$ cat src/rtl/user_press_counter.sv
// rtl/user_press_counter.sv - button synchroniser, debouncer and press counter
// Counts debounced press edges inside a start/stop round window.
module user_press_counter #(
  parameter int SYNC_STAGES     = 2,
  parameter int DEBOUNCE_CYCLES = 1000000,
  parameter int COUNT_WIDTH     = 8
) (
  input  logic                   Clk100M,
  input  logic                   Reset,
  input  logic                   start,
  input  logic                   stop,
  input  logic                   button,
  output logic [COUNT_WIDTH-1:0] userCount,
  output logic                   counting,
  output logic                   pressPulse,
  output logic                   saturated
);

  localparam int DB_W = (DEBOUNCE_CYCLES > 2) ? $clog2(DEBOUNCE_CYCLES) : 1;
  localparam logic [DB_W-1:0]        DB_LAST   = DB_W'(DEBOUNCE_CYCLES - 1);
  localparam logic [COUNT_WIDTH-1:0] COUNT_MAX = '1;

  typedef enum logic {
    IDLE     = 1'b0,
    COUNTING = 1'b1
  } state_t;

  state_t                 state_q, state_d;
  logic [SYNC_STAGES-1:0] sync_q, sync_d;
  logic                   btn_s;
  logic [DB_W-1:0]        db_cnt_q, db_cnt_d;
  logic                   level_q, level_d;
  logic                   level_dly_q;
  logic                   rise;
  logic                   press_q;
  logic [COUNT_WIDTH-1:0] count_q, count_d;

  assign sync_d = {sync_q[SYNC_STAGES-2:0], button};
  assign btn_s  = sync_q[SYNC_STAGES-1];

  // The level only moves after btn_s has disagreed with it for DEBOUNCE_CYCLES edges.
  always_comb begin
    db_cnt_d = '0;
    level_d  = level_q;
    if (btn_s != level_q) begin
      if (db_cnt_q == DB_LAST) begin
        level_d = btn_s;
      end else begin
        db_cnt_d = db_cnt_q + 1'b1;
      end
    end
  end

  assign rise = level_q & ~level_dly_q;

  always_comb begin
    state_d = state_q;
    if (start) begin
      state_d = COUNTING;
    end else if (state_q == COUNTING && stop) begin
      state_d = IDLE;
    end
  end

  // start clears even when a press lands on the same edge; a press on the stop edge still counts.
  always_comb begin
    count_d = count_q;
    if (start) begin
      count_d = '0;
    end else if (state_q == COUNTING && rise && count_q != COUNT_MAX) begin
      count_d = count_q + 1'b1;
    end
  end

  always_ff @(posedge Clk100M or posedge Reset) begin
    if (Reset) begin
      sync_q      <= '0;
      db_cnt_q    <= '0;
      level_q     <= 1'b0;
      level_dly_q <= 1'b0;
      press_q     <= 1'b0;
      count_q     <= '0;
      state_q     <= IDLE;
    end else begin
      sync_q      <= sync_d;
      db_cnt_q    <= db_cnt_d;
      level_q     <= level_d;
      level_dly_q <= level_q;
      press_q     <= rise;
      count_q     <= count_d;
      state_q     <= state_d;
    end
  end

  assign userCount  = count_q;
  assign counting   = (state_q == COUNTING);
  assign pressPulse = press_q;
  assign saturated  = (count_q == COUNT_MAX);

endmodule

$ cat config.mk
export PLATFORM = asap7
export DESIGN_NAME = user_press_counter
export DESIGN_NICKNAME = d
export VERILOG_FILES = /design/src/rtl/user_press_counter.sv
export SDC_FILE = /design/constraint.sdc
export NUM_CORES = 1
export LEC_CHECK = 0
export ABC_AREA = 0
export BUFFER_PORTS_ARGS = -buffer_cell BUFx4_ASAP7_75t_R
export CAP_MARGIN = 20
export CORE_MARGIN = 0.75
export CORE_UTILIZATION = 35
export CORNER = TC
export CTS_CLUSTER_SIZE = 10
export DETAILED_ROUTE_END_ITERATION = 10
export SETUP_SLACK_MARGIN = 40.0
export SYNTH_ARGS = -nofsm -noshare
export SYNTH_HDL_FRONTEND = slang
export SYNTH_SLANG_ARGS = --single-unit
$ cat constraint.sdc
# times in ps, capacitances in fF
create_clock -name Clk100M -period 340 [get_ports Clk100M]
set_input_delay 0 -clock Clk100M [delete_from_list [all_inputs] [get_ports Clk100M]]
set_output_delay 0 -clock Clk100M [all_outputs]
set_load 5 [all_outputs]
**After elaboration in Yosys (flattened, before gate mapping)**

Index checks and enable logic that the tools add are counted.

- Register bits: 34
- Output and inout port bits: 11
- Word-level logic and storage cells: 27

- Add/sub/neg operators: 2
- Eq/ne operators: 4
- Mux-type cells: 6
- Bitwise logic cells: 2
- Reduce and logical (&&, ||, !) cells: 6

Operators with widths:

| operator | number |
|---|---|
| 20-bit 2-to-1 mux | 2 |
| 20-bit by 1-bit adder with 20-bit output, second input constant | 1 |
| 20-bit equality test, second input constant | 1 |
| 8-bit 2-to-1 mux | 2 |
| 8-bit by 1-bit adder with 8-bit output, second input constant | 1 |
| 8-bit equality test, second input constant | 1 |
| 8-bit != test, second input constant | 1 |
| 2-bit nonzero test | 2 |
| 1-bit logical AND | 3 |
| 1-bit 2-to-1 mux | 2 |
| 2-bit AND reduction | 1 |
| 1-bit bitwise AND | 1 |
| 1-bit != test | 1 |
| 1-bit inverter | 1 |

**Logic depth before layout (Yosys ltp)**

Gate-level depths: netlist of run 1.

- Depth after elaboration: 6
- Depth in mapped cells: 6
- Gate-level depth less buffers: 5

**Worst setup path after synthesis of run 1**

No wires, ideal clock.

- Kind: register to register
- From: register db_cnt_q[0]
- To: register db_cnt_q[13]
- Data arrival time: 247.3 ps
- Required time: 320.1 ps
- Setup slack: 72.8 ps
- Cell stages (with the launch flop): 7
- Path buffers: 2
- Cell sequence: DFFASRHQNx1 -> OR5x1 -> BUFx6f -> OR3x2 -> BUFx6f -> OAI21x1 -> AND3x2

- Cells in the longest elaborated chain, start to end: 3
- Elaborated cells on any way between the ends: 4
- Those cells by class: 1 x add/sub; 1 x eq/ne; 2 x mux

Ends and longest elaborated chain:

| what | RTL line | RTL |
|---|---|---|
| from (decl) | 31 | `logic [DB_W-1:0] db_cnt_q, db_cnt_d;` |
| from (signal assigned) | 86 | `db_cnt_q <= db_cnt_d;` |
| 20-bit by 1-bit adder with 20-bit output or 20-bit equality test (tied branches) | 49, 46 |  |
| 20-bit 2-to-1 mux * | 46 | `if (db_cnt_q == DB_LAST) begin` |
| 20-bit 2-to-1 mux * | 45 | `if (btn_s != level_q) begin` |
| via db_cnt_d[13] | 31 |  |

The timed path passes the listed nets; every way through them passes the cells marked *.
A chain may end at the register's enable or synchronous reset.

**Worst setup path in the final report of run 1**

- From: register db_cnt_q[0]
- To: register db_cnt_q[12]

Same word-level chain as after synthesis.

==> out/results.tsv, run 1 <==
metric	value	unit
pin_count	16	
synth_fa_ha_area_share	0	%
total_routed_wirelength	415	um
power.density	5190	nW/um^2
layout.core_utilization	44.8	%
post-route-period-util	85.2	%
fmaxAchievable	3.45	GHz
die_w	9.96	um
synth_top_cells_by_area	DFFASRHQNx1_ASAP7_75t_R 51%, OAI21x1_ASAP7_75t_R 5.1%, AND3x1_ASAP7_75t_R 4.9%, NAND2x1_ASAP7_75t_R 4.2%, OR3x1_ASAP7_75t_R 3.8%	
drv.max_cap_violation_count	0	
firstDrtPassIters	3	
num_rows	31	
layout_common_cells	34 x DFFASRHQNx1_ASAP7_75t_R, 34 x TIEHIx1_ASAP7_75t_R, 18 x INVx1_ASAP7_75t_R, 18 x BUFx2_ASAP7_75t_R, 15 x BUFx4_ASAP7_75t_R	
cts_made_buffers	5	
relSlewSlack	59.3	%
finalWorstPathRequiredPeriod	290	ps
detail_route.wl_per_cell	1.42	um
timing.hold.worst.class	in -> reg	
detailed_placement_wirelength_estimate	289	um
slew_violations	0	
dr_wl_m4	29	um
rsz0062_at_grt	yes	
y_dimension_of_the_die	9.96	um
worst_ir_drop_vdd	1.53	mV
initial_core_utilization	35.5	%
final_antenna_net_count	0	
grt_max_degree	20	
fraction_of_final_layout_cells_with_drive_strength_greater_than_1	31.7	%
synth_xor_area_share	2.56	%
outcome	finished, final reports clean	
yosys.cell_types.count	32	
synth.yosys.seq_area_share	51.5	%
timing.critical_path.fanout_max	11	
start_kind	flop	
biggest_area_consumer_among_synthesized_cells	DFFASRHQNx1_ASAP7_75t_R	
syn_inst	160	
cts_tree	done	
routedLengthm2	176	um
setup_violations	0	
first_pass_grt_wire_length	700	um
m3WireLength	199	um
synth_top_area_share	51.5	%
clock_latency_reported_for_the_late_side_of_the_worst_skew_pair	52	ps
route.top_layer_used	M5	
globalplace.congestion	0.547	
cts-root-buf	BUFx2_ASAP7_75t_R	
cts-root-to-sink-buffers	2	
criticalPathCategory	reg -> reg	
power.static_leakage	0.0228	uW
number_of_global_route_vias_before_repair	1552	
yosys_warnings	1	
layout.nets	234	
number_of_drc_markers_in_iteration_0	42	
cts.reportedPaths.clkPinSlew	31	ps
critPathArrivalTime	329	ps
setup_skew	5.12	ps
synth_area	25.0	sq um
sum_of_negative_setup_slack	0	ps
grtUsageTotal	5.58	%
num_vias	1729	
synth-seq-cells	34	
core-area	70.5	sq um
cts.sink_count	34	
route.detailed.vias_per_inst	5.92	
critPathRequiredTime	379	ps
synth_comb_area_leader	simple AND/OR/NAND/NOR gates	
h-tree-depth	2	
tightestPinTransition	130	ps
post_synth_and_or_nand_nor_area_fraction	28.5	%
timing_hold_violations_final	0	
io_buffer_count	15	
synth_area_per_cell	0.156	sq um
grt_overflow_total	0	
synth_compound_area_share	12.4	%
fp.dieArea	99.1	sq um
num_antenna_cells	0	
drc_errors	0	
critPathCaptureType	flop	
areaGrowthSynthToFinish	26.2	%
routing by layer:
metal,track usage [%],vias up
M5,1.82,0
M2,13.2,970
M1,-,667
M7,0,-
M4,2.11,14
M6,0,0
M3,10.3,78
timing repair:
action,CTS,global route
setup buffers,0,2
pin swaps,0,1
endpoints found under the hold margin,23,0
gates cloned,0,1
endpoints found under the setup margin,1,2
resized for setup,1,0
hold buffers,12,0
sequential cells by signal, summed over array words and instances (netlist names):
name         count
counting         1
pressPulse       1
level_q          1
userCount        8
sync_q           2
level_dly_q      1
db_cnt_q        20
synthesized netlist by cell type:
cell type and instances:
NAND2x1_ASAP7_75t_R 12, OA21x2_ASAP7_75t_R 2, OR2x4_ASAP7_75t_R 2, AND3x1_ASAP7_75t_R 14, BUFx2_ASAP7_75t_R 1, DFFASRHQNx1_ASAP7_75t_R 34, AND5x1_ASAP7_75t_R 1, OA31x2_ASAP7_75t_R 1
INVx3_ASAP7_75t_R 1, NOR3x1_ASAP7_75t_R 1, AO21x1_ASAP7_75t_R 2, NOR2x1_ASAP7_75t_R 1, OR2x6_ASAP7_75t_R 1, AND3x2_ASAP7_75t_R 2, BUFx6f_ASAP7_75t_R 2, OR5x2_ASAP7_75t_R 1
OR2x2_ASAP7_75t_R 6, AOI21x1_ASAP7_75t_R 2, OR3x1_ASAP7_75t_R 11, INVx1_ASAP7_75t_R 18, AND2x2_ASAP7_75t_R 5, OA211x2_ASAP7_75t_R 5, OR4x1_ASAP7_75t_R 9, XOR2x2_ASAP7_75t_R 4
OR4x2_ASAP7_75t_R 1, OAI21x1_ASAP7_75t_R 11, OR5x1_ASAP7_75t_R 5, AOI211x1_ASAP7_75t_R 1, TIEHIx1_ASAP7_75t_R 1, OR3x2_ASAP7_75t_R 1, AO31x2_ASAP7_75t_R 1, AND4x1_ASAP7_75t_R 1
worst paths after layout:
kind	to	cells after the start	startpoint	slack, ps
min	sync_q[0]$_DFF_PP0_	4	button	4
min in group asynchronous	userCount[1]$_DFFE_PP0P_	4	Reset	14
min reg2reg	sync_q[1]$_DFF_PP0_	1	sync_q[0]$_DFF_PP0_	47
max in group asynchronous	db_cnt_q[13]$_DFF_PP0_	5	Reset	230
max reg2reg	db_cnt_q[12]$_DFF_PP0_	4	db_cnt_q[0]$_DFF_PP0_	50
max	db_cnt_q[12]$_DFF_PP0_	4	db_cnt_q[0]$_DFF_PP0_	50
power by group:
group / total, uW / internal (uW) / switching (uW) / leakage [uW]
combinational: 14.4 / 5.51 / 8.86 / 0.0169
sequential: 70.4 / 68.7 / 1.66 / 0.00494
clock: 79.3 / 39.9 / 39.4 / 0.000955
kinds of logic after synthesis:
logic type / after synthesis
AO/OA/AOI/OAI: 25
flip-flops: 34
other: 1
buffers and inverters: 22
XOR/XNOR: 4
AND/OR/NAND/NOR: 74
worst max-delay path, stage by stage (launching register included):
cell and delay, ps:
DFFASRHQNx1_ASAP7_75t_R 80, OR5x2_ASAP7_75t_R 78, OR3x2_ASAP7_75t_R 57, XOR2x2_ASAP7_75t_R 40, AND2x2_ASAP7_75t_R 19
final cells by class:
cell class / instances / area (sq um)
flip-flops and latches: 34 / 12.9
fillers: 379 / 38.9
clock buffers: 8 / 0.816
tie cells: 34 / 1.49
well taps: 62 / 1.81
inverters: 19 / 0.860
multi-input cells: 104 / 11.0
repair buffers: 31 / 2.76
per-stage QoR:
step	power [uW]	instance area, sq um	hold slack [ps]	instances	worst slack [ps]
after floorplan	81.8	26.5	-10.4	193	72.8
after global placement	85.1	29.6	13.0	269	43.0
after detailed placement	85.1	29.6	13.0	269	39.2
after CTS	166	31.3	1.90	289	42.9
after global routing	170	31.6	1.25	292	39.3
final	164	31.6	3.77	292	50.2
Note: power is estimated with default switching activity, not from simulation.
==> run 2: changes to the inputs <==
Settings changed: CTS_BUF_LIST set to BUFx8_ASAP7_75t_R, RECOVER_POWER set to 25.
==> out/results.tsv, run 2 (synthesis gave the netlist of run 1 again) <==
metric	value	unit
initial_core_utilization	35.5	%
routedLengthm2	176	um
setup_ws	51.6	ps
setup_skew	2.19	ps
critPathCaptureType	flop	
clockPowerShare	54.6	%
clock_latency_reported_for_the_late_side_of_the_worst_skew_pair	47	ps
layout.core_utilization	44.7	%
power.combinational.fraction	7.4	%
timing_hold_violations_final	0	
m3WireLength	198	um
num_rows	31	
power.switching_fraction	27.6	%
fp.dieArea	99.1	sq um
route.top_layer_used	M5	
power_after_layout	188	uW
num_antenna_cells	0	
total_switching_power	51.8	uW
hold_ws	4.06	ps
cts.sink_count	34	
finalWorstPathRequiredPeriod	288	ps
number_of_global_route_vias_before_repair	1524	
start_kind	flop	
pre_cts_slack	39.2	ps
cts-root-to-sink-buffers	2	
grt_max_degree	20	
layout.nets	229	
postCtsSetupBuffers	0	
cts-root-buf	BUFx8_ASAP7_75t_R	
power.sequential.fraction	38.0	%
firstDrtPassIters	2	
cts_made_buffers	5	
h-tree-depth	2	
internal_power	136	uW
tightestPinTransition	130	ps
die_w	9.96	um
max_ffs_per_register	20	
power.density	5950	nW/um^2
first_pass_grt_wire_length	697	um
critPathArrivalTime	319	ps
setup_violations	0	
total_routed_wirelength	410	um
critPathRequiredTime	371	ps
io_buffer_count	15	
top_register	db_cnt_q	
drc_errors	0	
criticalPathCategory	reg -> reg	
num_vias	1720	
outcome	finished, final reports clean	
timing.hold.worst.class	in -> reg	
detail_route.wl_per_cell	1.43	um
globalplace.congestion	0.547	
cts_tree	done	
y_dimension_of_the_die	9.96	um
fmaxAchievable	3.47	GHz
grt_overflow_total	0	
layout_common_cells	34 x DFFASRHQNx1_ASAP7_75t_R, 34 x TIEHIx1_ASAP7_75t_R, 19 x INVx1_ASAP7_75t_R, 15 x BUFx4_ASAP7_75t_R, 14 x AND3x1_ASAP7_75t_R	
worst_path_largest_cell_delay	77	ps
power.static_leakage	0.0226	uW
rsz0062_at_grt	no	
final_antenna_net_count	0	
number_of_drc_markers_in_iteration_0	48	
detailed_placement_wirelength_estimate	289	um
core-area	70.5	sq um
drv.max_cap_violation_count	0	
timing.critical_path.fanout_max	11	
timing.critical_path.max_delay_family	simple AND/OR/NAND/NOR gates	
worst-path-buf-inv	0	
worst_ir_drop_vdd	1.56	mV
sum_of_negative_setup_slack	0	ps
slew_violations	0	
pin_count	16	
cts.reportedPaths.clkPinSlew	15	ps
grtUsageTotal	5.54	%
areaGrowthSynthToFinish	25.9	%
dr_wl_m4	26	um
worstPathCellList	OR5x2, OR3x2, XOR2x2, AND2x2	
relSlewSlack	59.5	%
fraction_of_final_layout_cells_with_drive_strength_greater_than_1	29.8	%
cpMaxStageDelayCell	OR5x2_ASAP7_75t_R	
route.detailed.vias_per_inst	5.99	
post-route-period-util	84.8	%
## run 2: power by group through the flow
| stage | Sequential (uW) | Combinational, uW | Clock, uW |
|---|---|---|---|
| after floorplan | 72.7 | 9.11 | 0 |
| after global placement | 72.8 | 12.3 | 0 |
| after detailed placement | 72.8 | 12.3 | 0 |
| after CTS | 71.2 | 14.1 | 104 |
| after global routing | 71.3 | 15.1 | 108 |
| final | 71.2 | 13.9 | 102 |
## run 2: worst min-delay path: cells and delay by family
kind / cells / cell delay, ps
buffers and inverters: 3 / 56
AOI/OAI and AO/OA: 1 / 9
## run 2: routing by layer
metal	vias up	track usage, %
M1	657	-
M2	982	13.3
M3	68	9.99
M4	13	2.11
M5	0	1.82
M6	0	0
M7	-	0
## run 2: what timing repair did
item,in CTS,in global routing
setup endpoints to repair,1,1
endpoints found under the hold margin,21,0
hold buffers,9,0
resized for setup,1,0
pin swaps,0,1
cloned,0,1
## run 2: final cells by class
type                       count  area (sq um)
multi-input combinational    104          11.0
tap                           62          1.81
clock inverter                 2         0.102
timing repair buffer          26          2.35
inverter                      19         0.860
tie                           34          1.49
fill                         369          39.0
sequential                    34          12.9
clock buffer                   6          1.05
## run 2: worst paths after layout
check | from | depth (start not counted) | slack (ps) | end
min in group asynchronous | Reset | 3 | 6 | userCount[7]$_DFFE_PP0P_
min reg2reg | sync_q[0]$_DFF_PP0_ | 1 | 48 | sync_q[1]$_DFF_PP0_
max | db_cnt_q[0]$_DFF_PP0_ | 4 | 52 | db_cnt_q[12]$_DFF_PP0_
min | start | 4 | 4 | userCount[7]$_DFFE_PP0P_
max in group asynchronous | Reset | 4 | 231 | db_cnt_q[13]$_DFF_PP0_
max reg2reg | db_cnt_q[0]$_DFF_PP0_ | 4 | 52 | db_cnt_q[12]$_DFF_PP0_
## run 2: stage by stage
stage / instances / area (sq um)
final: 287 / 31.5
after global routing: 287 / 31.5
after CTS: 286 / 31.4
after detailed placement: 269 / 29.6
after global placement: 269 / 29.6
after floorplan: 193 / 26.5
